`src/rtl/load_store_seq.sv`:
```
// load_store_seq
// Multicycle sequencer for the load/store path. When the control unit
// starts a request, this block issues a memory read and/or write, pulses the
// MDR load enable and drives the load-size select. Sub-word stores are done
// as read-modify-write. Misaligned or illegal requests raise a 2-bit
// exception code.
//
// Ports
//   clk, reset      rising-edge clock, synchronous active-low reset
//   start           request strobe, sampled only in IDLE
//   op              000 lw, 001 lh, 010 lb, 100 sw, 101 sh, 110 sb
//   addr            byte address, captured on accept
//   store_data      store operand, captured on accept
//   mem_rdata       memory read data, valid MEM_LAT cycles after mem_rd
//   mem_addr        captured address, held for the whole operation
//   mem_rd, mem_wr  one-cycle memory strobes
//   mem_wdata       write data, nonzero only while mem_wr=1
//   mdr_we          one-cycle MDR load enable for loads
//   load_sel        00 byte, 01 half, 10 word; held from accept onward
//   reg_we          one-cycle register-file write enable for loads
//   busy            high in every state except IDLE
//   done            one-cycle completion pulse
//   exc_code        00 none, 01 misaligned, 10 illegal op; one-cycle pulse
module load_store_seq #(
    parameter int MEM_LAT     = 2,
    parameter bit CHECK_ALIGN = 1'b1
) (
    input  logic        clk,
    input  logic        reset,
    input  logic        start,
    input  logic [2:0]  op,
    input  logic [31:0] addr,
    input  logic [31:0] store_data,
    input  logic [31:0] mem_rdata,
    output logic [31:0] mem_addr,
    output logic        mem_rd,
    output logic        mem_wr,
    output logic [31:0] mem_wdata,
    output logic        mdr_we,
    output logic [1:0]  load_sel,
    output logic        reg_we,
    output logic        busy,
    output logic        done,
    output logic [1:0]  exc_code
);

    typedef enum logic [2:0] {
        IDLE, READ, WAIT, CAPTURE, WB, WRITE, EXC
    } state_t;

    typedef struct packed {
        logic [2:0]  op;
        logic [31:0] addr;
        logic [31:0] data;
    } req_t;

    localparam logic [3:0] LAT_M1 = 4'(MEM_LAT - 1);

    state_t      state, nstate;
    req_t        req;
    logic [31:0] rword;
    logic [3:0]  cnt;
    logic [1:0]  exc_q;
    logic [1:0]  sel_q;

    // Decode of the live request inputs, only meaningful in IDLE.
    logic       in_illegal;
    logic       in_misalign;
    logic [1:0] in_sel;

    // op[1:0]: 00 word, 01 half, 10 byte, 11 illegal; op[2] marks a store.
    always_comb begin
        in_illegal  = (op[1:0] == 2'b11);
        in_misalign = CHECK_ALIGN &&
                      (((op[1:0] == 2'b00) && (addr[1:0] != 2'b00)) ||
                       ((op[1:0] == 2'b01) && addr[0]));
        case (op[1:0])
            2'b00:   in_sel = 2'b10;
            2'b01:   in_sel = 2'b01;
            default: in_sel = 2'b00;
        endcase
    end

    always_ff @(posedge clk) begin
        if (!reset) begin
            state <= IDLE;
            req   <= '0;
            rword <= '0;
            cnt   <= '0;
            exc_q <= '0;
            sel_q <= '0;
        end else begin
            state <= nstate;
            if (state == IDLE && start) begin
                req   <= '{op: op, addr: addr, data: store_data};
                sel_q <= in_sel;
                exc_q <= in_illegal ? 2'b10 : (in_misalign ? 2'b01 : 2'b00);
            end
            // WAIT spans MEM_LAT-1 cycles so CAPTURE lands MEM_LAT after mem_rd.
            if (state == READ)
                cnt <= LAT_M1;
            else if (state == WAIT)
                cnt <= cnt - 4'd1;
            if (state == CAPTURE)
                rword <= mem_rdata;
        end
    end

    always_comb begin
        nstate = state;
        case (state)
            IDLE: begin
                if (start) begin
                    if (in_illegal || in_misalign)
                        nstate = EXC;
                    else if (op == 3'b100)
                        nstate = WRITE;
                    else
                        nstate = READ;
                end
            end
            READ:    nstate = (MEM_LAT <= 1) ? CAPTURE : WAIT;
            WAIT:    if (cnt <= 4'd1) nstate = CAPTURE;
            CAPTURE: nstate = req.op[2] ? WRITE : WB;
            WB:      nstate = IDLE;
            WRITE:   nstate = IDLE;
            EXC:     nstate = IDLE;
            default: nstate = IDLE;
        endcase
    end

    always_comb begin
        mem_rd    = (state == READ);
        mem_wr    = (state == WRITE);
        mdr_we    = (state == CAPTURE) && !req.op[2];
        reg_we    = (state == WB);
        done      = (state == WB) || (state == WRITE);
        busy      = (state != IDLE);
        exc_code  = (state == EXC) ? exc_q : 2'b00;
        mem_addr  = req.addr;
        load_sel  = sel_q;
        mem_wdata = '0;
        if (state == WRITE) begin
            case (req.op[1:0])
                2'b00:   mem_wdata = req.data;
                2'b01:   mem_wdata = {rword[31:16], req.data[15:0]};
                2'b10:   mem_wdata = {rword[31:8], req.data[7:0]};
                default: mem_wdata = '0;
            endcase
        end
    end

    // The low byte of the read word is always overwritten by a store.
    logic unused_rword;
    assign unused_rword = ^rword[7:0];

endmodule

```
`config.mk`:
```
export PLATFORM = asap7
export DESIGN_NAME = load_store_seq
export DESIGN_NICKNAME = d
export VERILOG_FILES = /design/src/rtl/load_store_seq.sv
export SDC_FILE = /design/constraint.sdc
export NUM_CORES = 1
export LEC_CHECK = 0
export BUFFER_PORTS_ARGS = -buffer_cell BUFx2_ASAP7_75t_R
export CORE_UTILIZATION = 48
export CORNER = BC
export CTS_CLUSTER_SIZE = 40
export DETAILED_ROUTE_END_ITERATION = 6
export PLACE_DENSITY_LB_ADDON = 0.3
export SYNTH_ARGS = -nofsm -noshare
export SYNTH_HDL_FRONTEND = slang
export SYNTH_SLANG_ARGS = --single-unit
```
`constraint.sdc`:
```
# times in ps, capacitances in fF
create_clock -name clk -period 160 [get_ports clk]
set_clock_uncertainty 5 [all_clocks]
set_input_delay 8 -clock clk [delete_from_list [all_inputs] [get_ports clk]]
set_output_delay 8 -clock clk [all_outputs]
set_load 5 [all_outputs]
```
### Word level (Yosys, flattened, before mapping)

Index checks and enable logic that the tools add are counted.

* add/sub/neg operators: 1
* $lt $le $gt $ge: 1
* eq/ne operators: 13
* muxes and demuxes: 14
* bitwise gates (word level): 1
* reductions and logical operators: 16

Operators with widths (count)
* 32-bit one-hot mux with 3 select lines: 1
* 32-bit 2-to-1 mux: 1
* 3-bit equality test, second input constant: 4
* 3-bit 2-to-1 mux: 4
* 3-bit one-hot mux with 4 select lines: 1
* 3-bit by 2-bit equality test with 1-bit output, second input constant: 2
* 2-bit by 1-bit equality test with 1-bit output, second input constant: 2
* 2-bit equality test, second input constant: 2
* 4-bit by 1-bit less-or-equal comparator with 1-bit output, second input constant: 1
* 1-bit logical AND: 4
* 2-bit logical NOT: 2
* 1-bit 2-to-1 mux: 4
* 2-bit 2-to-1 mux: 2
* 2-bit one-hot mux with 2 select lines: 1
* 2-bit nonzero test: 2
* 4-bit by 1-bit subtractor with 4-bit output, second input constant: 1
* 3-bit by 1-bit equality test with 1-bit output, second input constant: 1
* 3-bit logical NOT: 1
* 1-bit logical OR: 3
* 3-bit nonzero test: 1
* 2-bit by 1-bit != test with 1-bit output, second input constant: 1
* 2-bit != test, second input constant: 1
* 2-bit AND reduction: 1
* 2-bit OR reduction: 1
* 2 further kinds: 2

* bits in registers: 110
* input port bits: 102
* output and inout port bits: 74

### Depth between registers and ports, before layout

Gate-level depths: netlist of run 1.

* depth in word-level cells: 7
* gate-level depth with buffers: 6
* depth with buffers taken out: 5

### Worst setup path before layout of run 1

Ideal clock, no wire load.

* path type: register to register
* from: register state[2]
* to: register rword[23]
* library setup time: 15.2 ps
* arrival: 160.4 ps
* setup slack: -20.6 ps
* stages on the path, launching flop included: 6
* buffers on the path: 1
* clock period less this slack: 180.6 ps
* path through: DFFHQNx1 -> INVx2 -> OR3x2 -> INVx1 -> BUFx3 -> OA211x2

* word-level cells in the longest chain between the ends: 1

RTL lines
* start: declaration: line 59 `state_t state, nstate;`
* start signal: assignment: line 93 `state <= nstate;`
* 3-bit by 2-bit equality test with 1-bit output: line 104 `if (state == CAPTURE)`
* end signal: assignment: line 105 `rword <= mem_rdata;`
* end: declaration: line 61 `logic [31:0] rword;`

No other way between the ends.
A chain may end at the register's enable or synchronous reset.

### Final worst setup path of run 1

* from: register state[0]
* to: output mem_wdata[4]

* word-level cells in the longest chain between the ends: 2

RTL lines
* 3-bit equality test: line 143 `if (state == WRITE) begin`
* 32-bit 2-to-1 mux: line 143
* end: declaration: line 38 `output logic [31:0] mem_wdata,`

No other way between the ends.

==> results of run 1 <==
-- worst min-delay path by stage --
stage | startpoint | to | slack (ps)
4_1_cts | store_data[28] | req[28] | -5
2_1_floorplan | op[1] | load_sel[1] | 10
5_1_grt | mem_rdata[22] | rword[22] | -0.4
6_report | mem_rdata[22] | rword[22] | 2
3_5_place_dp | store_data[30] | req[30] | 26
3_3_place_gp | store_data[23] | req[23] | 25
-- through the flow --
| step | hold WS, ps | power [mW] | setup TNS, ps | instance area [µm²] | instances |
|---|---|---|---|---|---|
| finish | 1.84 | 4.09 | -3694 | 117 | 1071 |
| CTS | -5.26 | 3.90 | -3594 | 109 | 1011 |
| floorplan | 10.4 | 2.71 | -955 | 72.6 | 567 |
| detailed placement | 25.5 | 2.90 | -854 | 84.7 | 786 |
| global route | -0.403 | 4.19 | -4404 | 117 | 1071 |
| global placement | 25.4 | 2.88 | -617 | 84.7 | 786 |
-- sequential cells by signal, indices dropped and copies added, names as in the netlist --
signal    flops
cnt           4
mem_addr     32
exc_q         2
load_sel      2
req          35
rword        24
state         3
-- cells by family (layout without fill, tap and decap cells) --
family | after synthesis | count (layout)
DFF | 102 | 102
and+or+nand+nor | 174 | 176
AOI/OAI and AO/OA | 151 | 151
buffers and inverters | 138 | 550
xor gates and xnor gates | 2 | 2
-- Yosys cell counts (all sizes together) --
cell	instances	area share (%)
OA211	110	18
DFFHQN	102	41
BUF	75	9.0
NAND2	64	7.8
INV	63	3.9
OR2	49	5.9
AND3	25	3.2
OA21	22	3.1
AND2	15	1.8
NOR2	11	1.3
OAI22	8	1.6
AO21	6	0.73
OR3	5	0.63
AOI21	3	0.48
AND4	2	0.28
OAI21	2	0.32
XNOR2	2	0.44
AND5	1	0.16
NAND3	1	0.22
OR4	1	0.14
-- final cells by class --
cell class	instances	area (µm²)
tap	90	2.62
inverter	63	2.93
clock buffer	16	1.56
timing repair buffer	471	43.0
sequential	102	29.8
fill	600	31.6
multi-input combinational	329	36.7
-- power groups by stage --
stage	combinational, mW	clock (mW)	sequential [mW]
floorplan	1.25	0	1.47
global placement	1.40	0	1.48
detailed placement	1.42	0	1.48
CTS	1.92	0.525	1.45
global route	2.17	0.546	1.48
finish	2.10	0.523	1.47
-- cell usage in the layout, fill, tap and decap left out --
| cell | synthesis | final |
|---|---|---|
| DFFHQNx2 | 0 | 2 |
| INVx3 | 0 | 1 |
| OAI22x1 | 8 | 8 |
| OA211x2 | 110 | 110 |
| AO21x1 | 6 | 6 |
| OR4x1 | 1 | 1 |
| DFFHQNx1 | 102 | 100 |
| AND3x1 | 24 | 23 |
| BUFx4 | 0 | 10 |
| BUFx6f | 9 | 76 |
| OR3x2 | 1 | 1 |
| XNOR2x2 | 2 | 2 |
| OA21x2 | 22 | 22 |
| BUFx12f | 1 | 13 |
| BUFx4f | 2 | 7 |
| AND2x4 | 0 | 10 |
| BUFx2 | 58 | 348 |
| OAI21x1 | 2 | 2 |
| NAND2x1 | 63 | 30 |
| AOI21x1 | 3 | 3 |
| INVx4 | 0 | 1 |
| AND5x2 | 0 | 1 |
| NAND2x2 | 1 | 35 |
| NAND3x1 | 1 | 1 |
| NOR2x1 | 11 | 3 |
| INVx5 | 0 | 1 |
| INVx1 | 61 | 57 |
| BUFx3 | 5 | 33 |
| OR3x1 | 4 | 4 |
| AND4x1 | 2 | 2 |
| OR2x2 | 49 | 49 |
| AND3x4 | 1 | 2 |
| AND2x2 | 15 | 6 |
| INVx2 | 2 | 3 |
| NOR2x2 | 0 | 8 |
-- critical path, delay by kind of cell (launching register included) --
family,cells,cell delay (ps)
compound gates,1,11
buf+inv,4,57
flops,1,41
simple gates,2,33
-- metal layers --
layer  up-vias  wire length (µm)  track usage (%)
M6           0                 0                0
M2        3678               697             24.3
M5           0               110             4.86
M7           -                 0                0
M3         530              1070             23.4
M4         109               248             3.84
M1        2695                 -                -
-- what timing repair did --
| action | CTS | global route |
|---|---|---|
| setup buffers | 24 | 12 |
| pin swaps | 17 | 27 |
| gates cloned | 16 | 8 |
| endpoints found under the setup margin | 128 | 142 |
| hold buffers | 169 | 47 |
| resized for setup | 187 | 85 |
| endpoints found under the hold margin | 97 | 47 |
==> summary.txt, run 1 <==
Setup path
  – R2R Path End: mem_addr[31]
  – Max stage delay on crit path: 41 ps
  – CP most frequent cell: BUFx6f
  – CP Launch Type: flip-flop
  – R2R setup slack: -32 ps
  – Kind of critical path: flip-flop to output pin
  – Critical-path maximum fanout: 8
  – Reg2reg start: state[1]
  – Crit-path slowest cell: DFFHQNx1
  – CP cell instances: BUFx3, INVx2, AND3x4, OAI21x1, BUFx6f, NOR2x2, BUFx6f
  – Critical Path AT: 199 ps
  – FF-to-FF path depth: 7
  – Worst setup endpoint: mem_wdata[4]
  – Launch point of the worst path: state[0]
  – Worst Path Required: 147 ps
  – Worst Setup End Kind: output pin

Routing
  – Drt pass-1 iters: 4
  – WL per Instance: 1.99 µm
  – Drt first-iter violations: 130
  – Vias post-DR: 7012
  – # DRC: 0
  – Routed Antenna Nets: 0
  – Final WL: 2.13 mm
  – Vias/cell: 6.55

Die
  – Top Ports: 176
  – Initial Util: 48.7%
  – Core area: 148 µm²
  – Die width: 14.3 µm
  – Die height: 14.3 µm
  – Die area: 204 µm²
  – Cell row count: 45

Placement
  – GPL Wtd Cong: 0.566
  – Buffers on Ports: 167
  – DP HPWL: 1.14 mm
  – Pre-CTS WS: -13.4 ps

Cells and area
  – Area delta synth->final: 61.5%
  – Antenna diode count: 0
  – Layout cell share with drive strength beyond 1: 75.5%
  – Final design utilization: 78.7%
  – Final #Nets: 1078

STA
  – Setup ws final: -51.9 ps
  – Final Hold Viols: 0
  – Fmax: 4720 MHz
  – Tmin final: 212 ps
  – RSZ-0062 raised after global routing: true
  – Final period utilization: 132%
  – Final Setup Violations: 141
  – Slew margin rel.: 83.7%
  – Slew Limit Fails: 0
  – Worst slew pin tran: 52.1 ps

Min path
  – Hold path depth: 4
  – Class of the worst hold path: input pin to flip-flop

Pwr
  – Net Sw Frac: 34.3%
  – P_int: 2.69 mW
  – Seq pwr share: 35.9%
  – Static leakage: 87.7 nW
  – Maximum VDD drop: 0.00956 V
  – Comb pwr share: 51.3%
  – Clock power frac: 12.8%
  – Power Density: 35100 mW/mm²
  – Sw power: 1.40 mW

Yosys
  – Post-synthesis adder-cell area fraction: 0%
  – Synthesized area per cell: 0.127 µm²
  – Synthesized Nets: 669
  – Post-synth design cell area: 72.2 µm²
  – Post-synthesis xor/xnor area fraction: 0.444%
  – Post-synth cell types: 28
  – Sequential area share after synthesis: 41.2%
  – Simple-gate share of the synthesized area: 21.5%
  – Flops & latches, synth: 102
  – Largest family of logic cells by synthesized area: compound AO/OA/AOI/OAI gates
  – Post-synthesis compound-gate area fraction: 24.0%
  – Mapped Cells: 567
  – Yosys warns: 1

Global route
  – Largest net degree at the start of global routing: 43
  – Vias in the first global route: 6604
  – GRT overflow: 0
  – First-pass GRT wire length: 3.10 mm
  – Tot GR Track Use: 11.6%

CTS
  – Worst-Skew Late Latency: 49 ps
  – Num CTS Buffers: 9
  – Root Driver: BUFx4
  – Worst-path clk slew: 21 ps
  – H-tree depth: 3
  – Clock Tree Buf Depth: 2
  – Clk sinks: 102
  – CTS tree: built

Status
  – Failing checks: setup timing
  – Status: finished, violations left

Job
  – # Max-Cap Violations: 0
No activity file was read; power rests on OpenSTA's default activity.
==> run 2, diff against run 1 <==
--- a/config.mk
+++ b/config.mk
@@ -10,7 +10,7 @@
 export CORNER = BC
 export CTS_CLUSTER_SIZE = 40
 export DETAILED_ROUTE_END_ITERATION = 6
-export PLACE_DENSITY_LB_ADDON = 0.3
+export PLACE_DENSITY = 0.83
 export SYNTH_ARGS = -nofsm -noshare
 export SYNTH_HDL_FRONTEND = slang
 export SYNTH_SLANG_ARGS = --single-unit
==> run 2 against run 1 <==
  * The run still ends with setup timing unresolved
  * Via count grew 1.9%
  * Cell count decreased by 0.93%
  * Sequential cell count unchanged
  * Routed wire length is 8.1% higher
  * First-iteration DRC count fell by 13%
  * Sequential share of layout area up 0.58 points
  * Maximum frequency shrank 2.7%
  * Global-route usage up 0.55 points
  * Clock power is 27% higher
  * Utilization is 1.8 points lower
  * Critical path depth did not move
==> summary.txt, run 2 (synthesis gave the netlist of run 1 again) <==
Setup path
  – CP Launch Type: flip-flop
  – Kind of critical path: flip-flop to output pin
  – R2R setup slack: -44 ps (-12 ps)
  – Critical-path maximum fanout: 8 (unchanged)
  – Worst Setup End Kind: output pin
  – Critical Path AT: 205 ps (+6 ps)
  – Worst Path Required: 147 ps (about the same)

Status
  – Status: finished, violations left
  – Failing checks: setup timing

Placement
  – DP HPWL: 1.18 mm (+3.3%)
  – Pre-CTS WS: -14.2 ps (-0.775 ps)
  – GPL Wtd Cong: 0.561 (-0.99%)
  – Buffers on Ports: 167 (unchanged)
  – Placed cells: 783 (-0.38%)

Cells and area
  – Commonest non-fill, non-tap cell in the layout: BUFx2
  – Area delta synth->final: 57.9%
  – Multi-input logic area: 35.4 µm² (-3.7%)
  – Fillers: 553 (-7.8%)
  – Biggest register: req
  – Antenna diode count: 0 (unchanged)
  – Max FFs per register: 35 (unchanged)
  – Final #Nets: 1069 (-0.83%)
  – Most frequent cells in the layout: BUFx2, OA211x2, DFFHQNx1
  – Register Area: 29.8 µm² (unchanged)
  – Final design utilization: 76.9% (-1.8 points)
  – Post-Layout Cell Count: 1061 (-0.93%)
  – Layout cell share with drive strength beyond 1: 73.0% (-2.5 points)

Pwr
  – Net Sw Frac: 33.8% (-0.53 points)
  – Clock power frac: 16.1% (+3.3 points)
  – Power Density: 36200 mW/mm² (+3.3%)
  – P_int: 2.74 mW (+1.8%)
  – Seq pwr share: 35.2% (-0.7 points)
  – Static leakage: 84.2 nW (-4.0%)
  – Maximum VDD drop: 0.0141 V (+47%)
  – Total power: 4.13 mW (+1.0%)
  – Comb pwr share: 48.7% (-2.6 points)
  – Sw power: 1.40 mW (-0.58%)

STA
  – Final Setup Violations: 141 (unchanged)
  – Setup TNS: -5062 ps (-1368 ps)
  – Worst slew pin tran: 48.3 ps (-3.76 ps)
  – Tmin final: 218 ps (+5.80 ps)
  – RSZ-0062 raised after global routing: true
  – Slew margin rel.: 84.9% (+1.2 points)
  – Fmax: 4590 MHz (-2.7%)
  – Final Hold Viols: 0 (unchanged)
  – Final period utilization: 136% (+3.6 points)
  – Slew Limit Fails: 0 (unchanged)
  – Setup ws final: -57.7 ps (-5.80 ps)

Routing
  – Vias post-DR: 7148 (+1.9%)
  – Drt pass-1 iters: 4 (unchanged)
  – Vias/cell: 6.74 (+2.9%)
  – Final WL: 2.30 mm (+8.1%)
  – Routed Antenna Nets: 0 (unchanged)
  – # DRC: 0 (unchanged)
  – WL per Instance: 2.17 µm (+9.1%)
  – Drt first-iter violations: 113 (-13%)

CTS
  – H-tree depth: 3 (unchanged)
  – Worst-Skew Late Latency: 50 ps (about the same)
  – Clock Tree Buf Depth: 2 (unchanged)
  – Num CTS Buffers: 9 (unchanged)
  – CTS tree: built
  – Worst-path clk slew: 23 ps (about the same)
  – Clk sinks: 102 (unchanged)
  – Root Driver: BUFx4

Global route
  – GRT overflow: 0 (unchanged)
  – Vias in the first global route: 6621 (+0.26%)
  – First-pass GRT wire length: 3.21 mm (+3.8%)
  – Largest net degree at the start of global routing: 36 (-16%)
  – Tot GR Track Use: 12.1% (+0.55 points)

Die
  – Die area: 204 µm² (unchanged)
  – Initial Util: 48.7% (unchanged)
  – Cell row count: 45 (unchanged)
  – Die height: 14.3 µm (unchanged)
  – Top Ports: 176 (unchanged)
  – Die width: 14.3 µm (unchanged)
  – Core area: 148 µm² (unchanged)

Min path
  – Class of the worst hold path: input pin to flip-flop

Job
  – # Max-Cap Violations: 0 (unchanged)
==> run 2: cell count changes in the layout (fill, tap and decap cells not counted), moves of 2 or more <==
| cell | previous run | this run |
|---|---|---|
| BUFx6f | 76 | 71 |
| BUFx4f | 7 | 4 |
| NAND2x2 | 35 | 12 |
| BUFx2 | 348 | 350 |
| NAND2x1 | 30 | 53 |
| BUFx12f | 13 | 9 |
| BUFx24 | 0 | 2 |
==> run 2: stage by stage <==
step                      hold WS (ps)  area (µm²)
after detailed placement          25.6        84.5
final                             2.26         114
after global routing             0.117         114
after global placement            25.4        84.5
after floorplan                   10.4        72.6
after CTS                        -10.7         106
==> run 2: path summary, 6_finish.rpt <==
path          startpoint           end  cells past startpoint
min             addr[26]  mem_addr[26]                      4
max reg2reg     state[2]  mem_addr[12]                      8
min reg2reg  load_sel[1]   load_sel[1]                      2
max             state[0]  mem_wdata[6]                      7
==> run 2: area by class of cell <==
type / count / share of cell area [%]
sequential: 102 / 26.1
inverter: 63 / 2.56
clock buffer: 14 / 1.80
clock inverter: 1 / 0.0639
multi-input combinational: 328 / 31.0
tap: 90 / 2.30
timing repair buffer: 463 / 36.2
==> run 2: worst max-delay path, stage by stage, from the launching register on <==
cell and delay, ps:
DFFHQNx1 42, BUFx3 19, INVx3 7, AND3x4 23, OAI21x1 12, BUFx6f 22
NOR2x2 10, BUFx6f 15
==> run 2: metal layers <==
metal | global-route usage [%] | wire [µm]
M2 | 23.1 | 688
M5 | 3.75 | 92
M7 | 0 | 0
M6 | 0 | 0
M3 | 26.1 | 1230
M4 | 5.76 | 294
==> run 2: power by group through the flow <==
stage	Clock [mW]	Sequential, mW	Combinational [mW]
2_1_floorplan	0	1.47	1.25
3_3_place_gp	0	1.48	1.39
3_5_place_dp	0	1.48	1.41
4_1_cts	0.658	1.44	1.79
5_1_grt	0.688	1.46	2.07
6_report	0.664	1.46	2.01
==> run 2: timing repair <==
action / 4_1_cts / 5_1_grt
hold buffers: 165 / 56
pin swaps: 12 / 24
setup buffers: 14 / 22
endpoints found under the setup margin: 130 / 140
gates cloned: 12 / 2
hold endpoints to repair: 97 / 54
gates resized for setup: 139 / 82
==> run 3, diff against run 2 <==
--- a/config.mk
+++ b/config.mk
@@ -5,12 +5,13 @@
 export SDC_FILE = /design/constraint.sdc
 export NUM_CORES = 1
 export LEC_CHECK = 0
+export ABC_AREA = 1
 export BUFFER_PORTS_ARGS = -buffer_cell BUFx2_ASAP7_75t_R
 export CORE_UTILIZATION = 48
 export CORNER = BC
 export CTS_CLUSTER_SIZE = 40
 export DETAILED_ROUTE_END_ITERATION = 6
-export PLACE_DENSITY = 0.83
+export PLACE_DENSITY = 0.82
 export SYNTH_ARGS = -nofsm -noshare
 export SYNTH_HDL_FRONTEND = slang
 export SYNTH_SLANG_ARGS = --single-unit
==> run 3 against run 2 <==
  * The flow still finishes with violations (setup timing)
  * Clock power shrank 18%
  * Hold slack worse by 0.91 ps
  * Area after synthesis increased by 5.0%
  * Register-to-register slack better by 2 ps
  * Synthesized cell count grew 2.1%
  * Critical path depth down 3
  * Sequential share of layout area is 2.1 points lower
  * Utilization rose by 2.7 points
  * Critical endpoint is now mem_wdata[29]
==> summary.txt, run 3 <==
Setup path
  – Max stage delay on crit path: 56 ps (+14 ps)
  – Reg2reg start: state[1]
  – CP Launch Type: flip-flop
  – Worst Setup End Kind: output pin
  – CP cell instances: XOR2x1, AO22x1, AND2x2, BUFx6f
  – R2R Path End: mem_addr[16]
  – FF-to-FF path depth: 9 (+1)
  – Critical-path maximum fanout: 8 (unchanged)
  – R2R setup slack: -42 ps (+2 ps)
  – Crit-path slowest cell: DFFHQNx2
  – Worst Path Required: 147 ps (about the same)
  – Critical Path AT: 199 ps (-6 ps)
  – Kind of critical path: flip-flop to output pin

Job
  – # Max-Cap Violations: 0 (unchanged)

Yosys
  – Synthesized area per cell: 0.131 µm² (+2.9%)
  – Yosys top cell area share: 39.2% (-2.0 points)
  – Top post-synthesis cells by count: DFFHQNx1, INVx1, AOI21x1
  – Flops & latches, synth: 102 (unchanged)
  – Synthesized Nets: 681 (+1.8%)
  – Post-synth cell types: 27 (-3.6%)
  – Post-synth top area cell: DFFHQNx1
  – Count leader, synth: DFFHQNx1
  – Most common flop cell mapped by yosys: DFFHQNx1
  – Mapped Cells: 579 (+2.1%)
  – Yosys warns: 1 (unchanged)
  – Synth top area cells: DFFHQNx1, AOI21x1, OAI21x1, OA21x2, INVx1
  – Sequential area share after synthesis: 39.2% (-2.0 points)
  – Post-synth design cell area: 75.9 µm² (+5.0%)
  – Async SR Flop Fraction: 0% (unchanged)

Die
  – Die height: 14.6 µm (+2.1%)
  – Initial Util: 48.8% (about the same)
  – Die area: 212 µm² (+4.3%)
  – Die width: 14.6 µm (+2.1%)
  – Cell row count: 46 (+2.2%)
  – Top Ports: 176 (unchanged)
  – Core area: 156 µm² (+4.9%)

Placement
  – DP HPWL: 1.19 mm (+1.1%)
  – Buffers on Ports: 167 (unchanged)
  – GPL Wtd Cong: 0.568 (+1.4%)

CTS
  – H-tree depth: 3 (unchanged)
  – Clock Tree Buf Depth: 2 (unchanged)
  – CTS tree: built
  – Worst-path clk slew: 23 ps (about the same)
  – Num CTS Buffers: 9 (unchanged)
  – Clk sinks: 102 (unchanged)
  – Root Driver: BUFx4
  – Worst-Skew Late Latency: 50 ps (about the same)

Pwr
  – Clock power frac: 9.6% (-6.5 points)
  – Total power: 5.68 mW (+37%)
  – Sw power: 2.23 mW (+60%)
  – Static leakage: 82.4 nW (-2.2%)
  – P_int: 3.45 mW (+26%)
  – Net Sw Frac: 39.2% (+5.5 points)
  – Maximum VDD drop: 0.0151 V (+7.1%)
  – Comb pwr share: 58.8% (+10 points)
  – Seq pwr share: 31.6% (-3.6 points)
  – Power Density: 45800 mW/mm² (+26%)

Routing
  – Vias/cell: 6.16 (-8.5%)
  – Drt first-iter violations: 112 (-0.88%)
  – WL per Instance: 1.99 µm (-8.2%)
  – Drt pass-1 iters: 4 (unchanged)
  – Final WL: 2.35 mm (+2.1%)
  – Vias post-DR: 7278 (+1.8%)
  – M2 wire length: 760 µm (+10%)
  – # DRC: 0 (unchanged)
  – M3 routed WL: 1.27 mm (+3.7%)
  – M4 WL: 233 µm (-21%)
  – Routed Antenna Nets: 0 (unchanged)

STA
  – Final Setup Violations: 142 (+0.71%)
  – Final period utilization: 132% (-3.7 points)
  – Setup TNS: -4867 ps (+195 ps)
  – Worst slew pin tran: 169 ps (+121 ps)
  – Final Hold Viols: 0 (unchanged)
  – Tmin final: 212 ps (-5.96 ps)
  – Setup ws final: -51.7 ps (+5.96 ps)
  – Fmax: 4720 MHz (+2.8%)
  – Slew margin rel.: 47.2% (-38 points)
  – RSZ-0062 raised after global routing: true
  – Slew Limit Fails: 0 (unchanged)

Cells and area
  – Layout cell share with drive strength beyond 1: 64.9% (-8.1 points)
  – Biggest register: req
  – Fillers: 570 (+3.1%)
  – Final #Nets: 1186 (+11%)
  – Commonest non-fill, non-tap cell in the layout: BUFx2
  – Antenna diode count: 0 (unchanged)
  – Max FFs per register: 35 (unchanged)
  – Area delta synth->final: 63.3%
  – Most frequent cells in the layout: BUFx2, DFFHQNx1, INVx1

Min path
  – Class of the worst hold path: input pin to flip-flop
  – Worst hold start: addr[31]
  – Hold path depth: 6 (+2)
  – Hold path endpoint: mem_addr[31]

Global route
  – First-pass GRT wire length: 3.23 mm (+0.34%)
  – Tot GR Track Use: 11.9% (-0.24 points)
  – Routing usage on M4: 4.86% (-0.89 points)
  – Routing usage on M3: 26.6% (+0.52 points)
  – Largest net degree at the start of global routing: 46 (+28%)
  – Busiest layer in global routing: M3
  – GRT overflow: 0 (unchanged)
  – M2 Use GR: 22.7% (-0.45 points)
  – Vias in the first global route: 6690 (+1.0%)

Status
  – Failing checks: setup timing
  – Status: finished, violations left
[run 3: cell count changes in the layout (fill, tap and decap cells not counted), moves of 30 or more]
cell,change
BUFx3,+30
OA211x2,-110
OR2x2,-45
OAI21x1,+61
INVx1,+31
OA21x2,+38
AOI21x1,+72
BUFx2,+74
NAND2x1,-46
[run 3: cell families after synthesis]
group	synth area share, %
xor gates and xnor gates	0.423
AOI/OAI and AO/OA	34.1
and+or+nand+nor	10.9
DFF	39.2
buffers and inverters	15.3
[run 3: worst max-delay path by stage]
stage	startpoint	to	slack [ps]	depth (start not counted)
floorplan	state[1]	mem_addr[24]	-16	7
global placement	state[0]	mem_wdata[7]	-13	7
detailed placement	state[0]	mem_wdata[3]	-16	7
CTS	req[64]	mem_wdata[19]	-52	4
global route	state[2]	mem_wdata[7]	-60	8
finish	req[64]	mem_wdata[29]	-52	4
[run 3: layer usage]
metal | part of all wire, % | up-vias
M1 | - | 2852
M2 | 32 | 3877
M3 | 54 | 449
M4 | 9.9 | 98
M5 | 3.6 | 2
M6 | 0 | 0
M7 | 0 | -
[run 3: final cells by class]
class | count | area, µm² | share of cell area [%]
Clock inverter | 5 | 0.394 | 0.318
Clock buffer | 11 | 1.22 | 0.988
Inverter | 93 | 4.16 | 3.35
Timing Repair Buffer | 562 | 49.1 | 39.6
Sequential cell | 102 | 29.8 | 24.0
Tap cell | 92 | 2.68 | 2.16
Multi-Input combinational cell | 316 | 36.6 | 29.5
[run 3: power groups by stage]
stage	Sequential (mW)	Combinational (mW)	Clock, mW
6_report	1.79	3.34	0.547
5_1_grt	1.81	3.43	0.573
4_1_cts	1.77	3.08	0.543
3_5_place_dp	1.82	2.21	0
3_3_place_gp	1.82	2.18	0
2_1_floorplan	1.79	1.95	0
[run 3: critical path: cells and delay by family (launching register included)]
kind | cells | cell delay [ps]
AO/OA/AOI/OAI | 1 | 27
XOR/XNOR | 1 | 31
buffers and inverters | 1 | 14
flip-flops | 1 | 56
AND/OR/NAND/NOR | 1 | 17
[run 3: repair_timing]
item | 4_1_cts | 5_1_grt
resized for setup | 143 | 38
hold endpoints to repair | 98 | 91
hold buffers | 176 | 121
setup endpoints to repair | 138 | 142
pin swaps | 66 | 19
gates cloned | 11 | 1
setup buffers | 35 | 14
[run 3: stage by stage]
step	worst slack, ps	hold WS (ps)	std cells	cell area [µm²]	utilization, %
final	-51.7	1.34	1181	124	79.6
after global routing	-60.1	-0.447	1181	124	79.6
after CTS	-51.8	-23.3	1049	113	72.4
after detailed placement	-15.5	19.6	812	88.3	56.8
after global placement	-13.3	19.2	812	88.3	56.8
after floorplan	-15.8	5.41	579	76.1	-
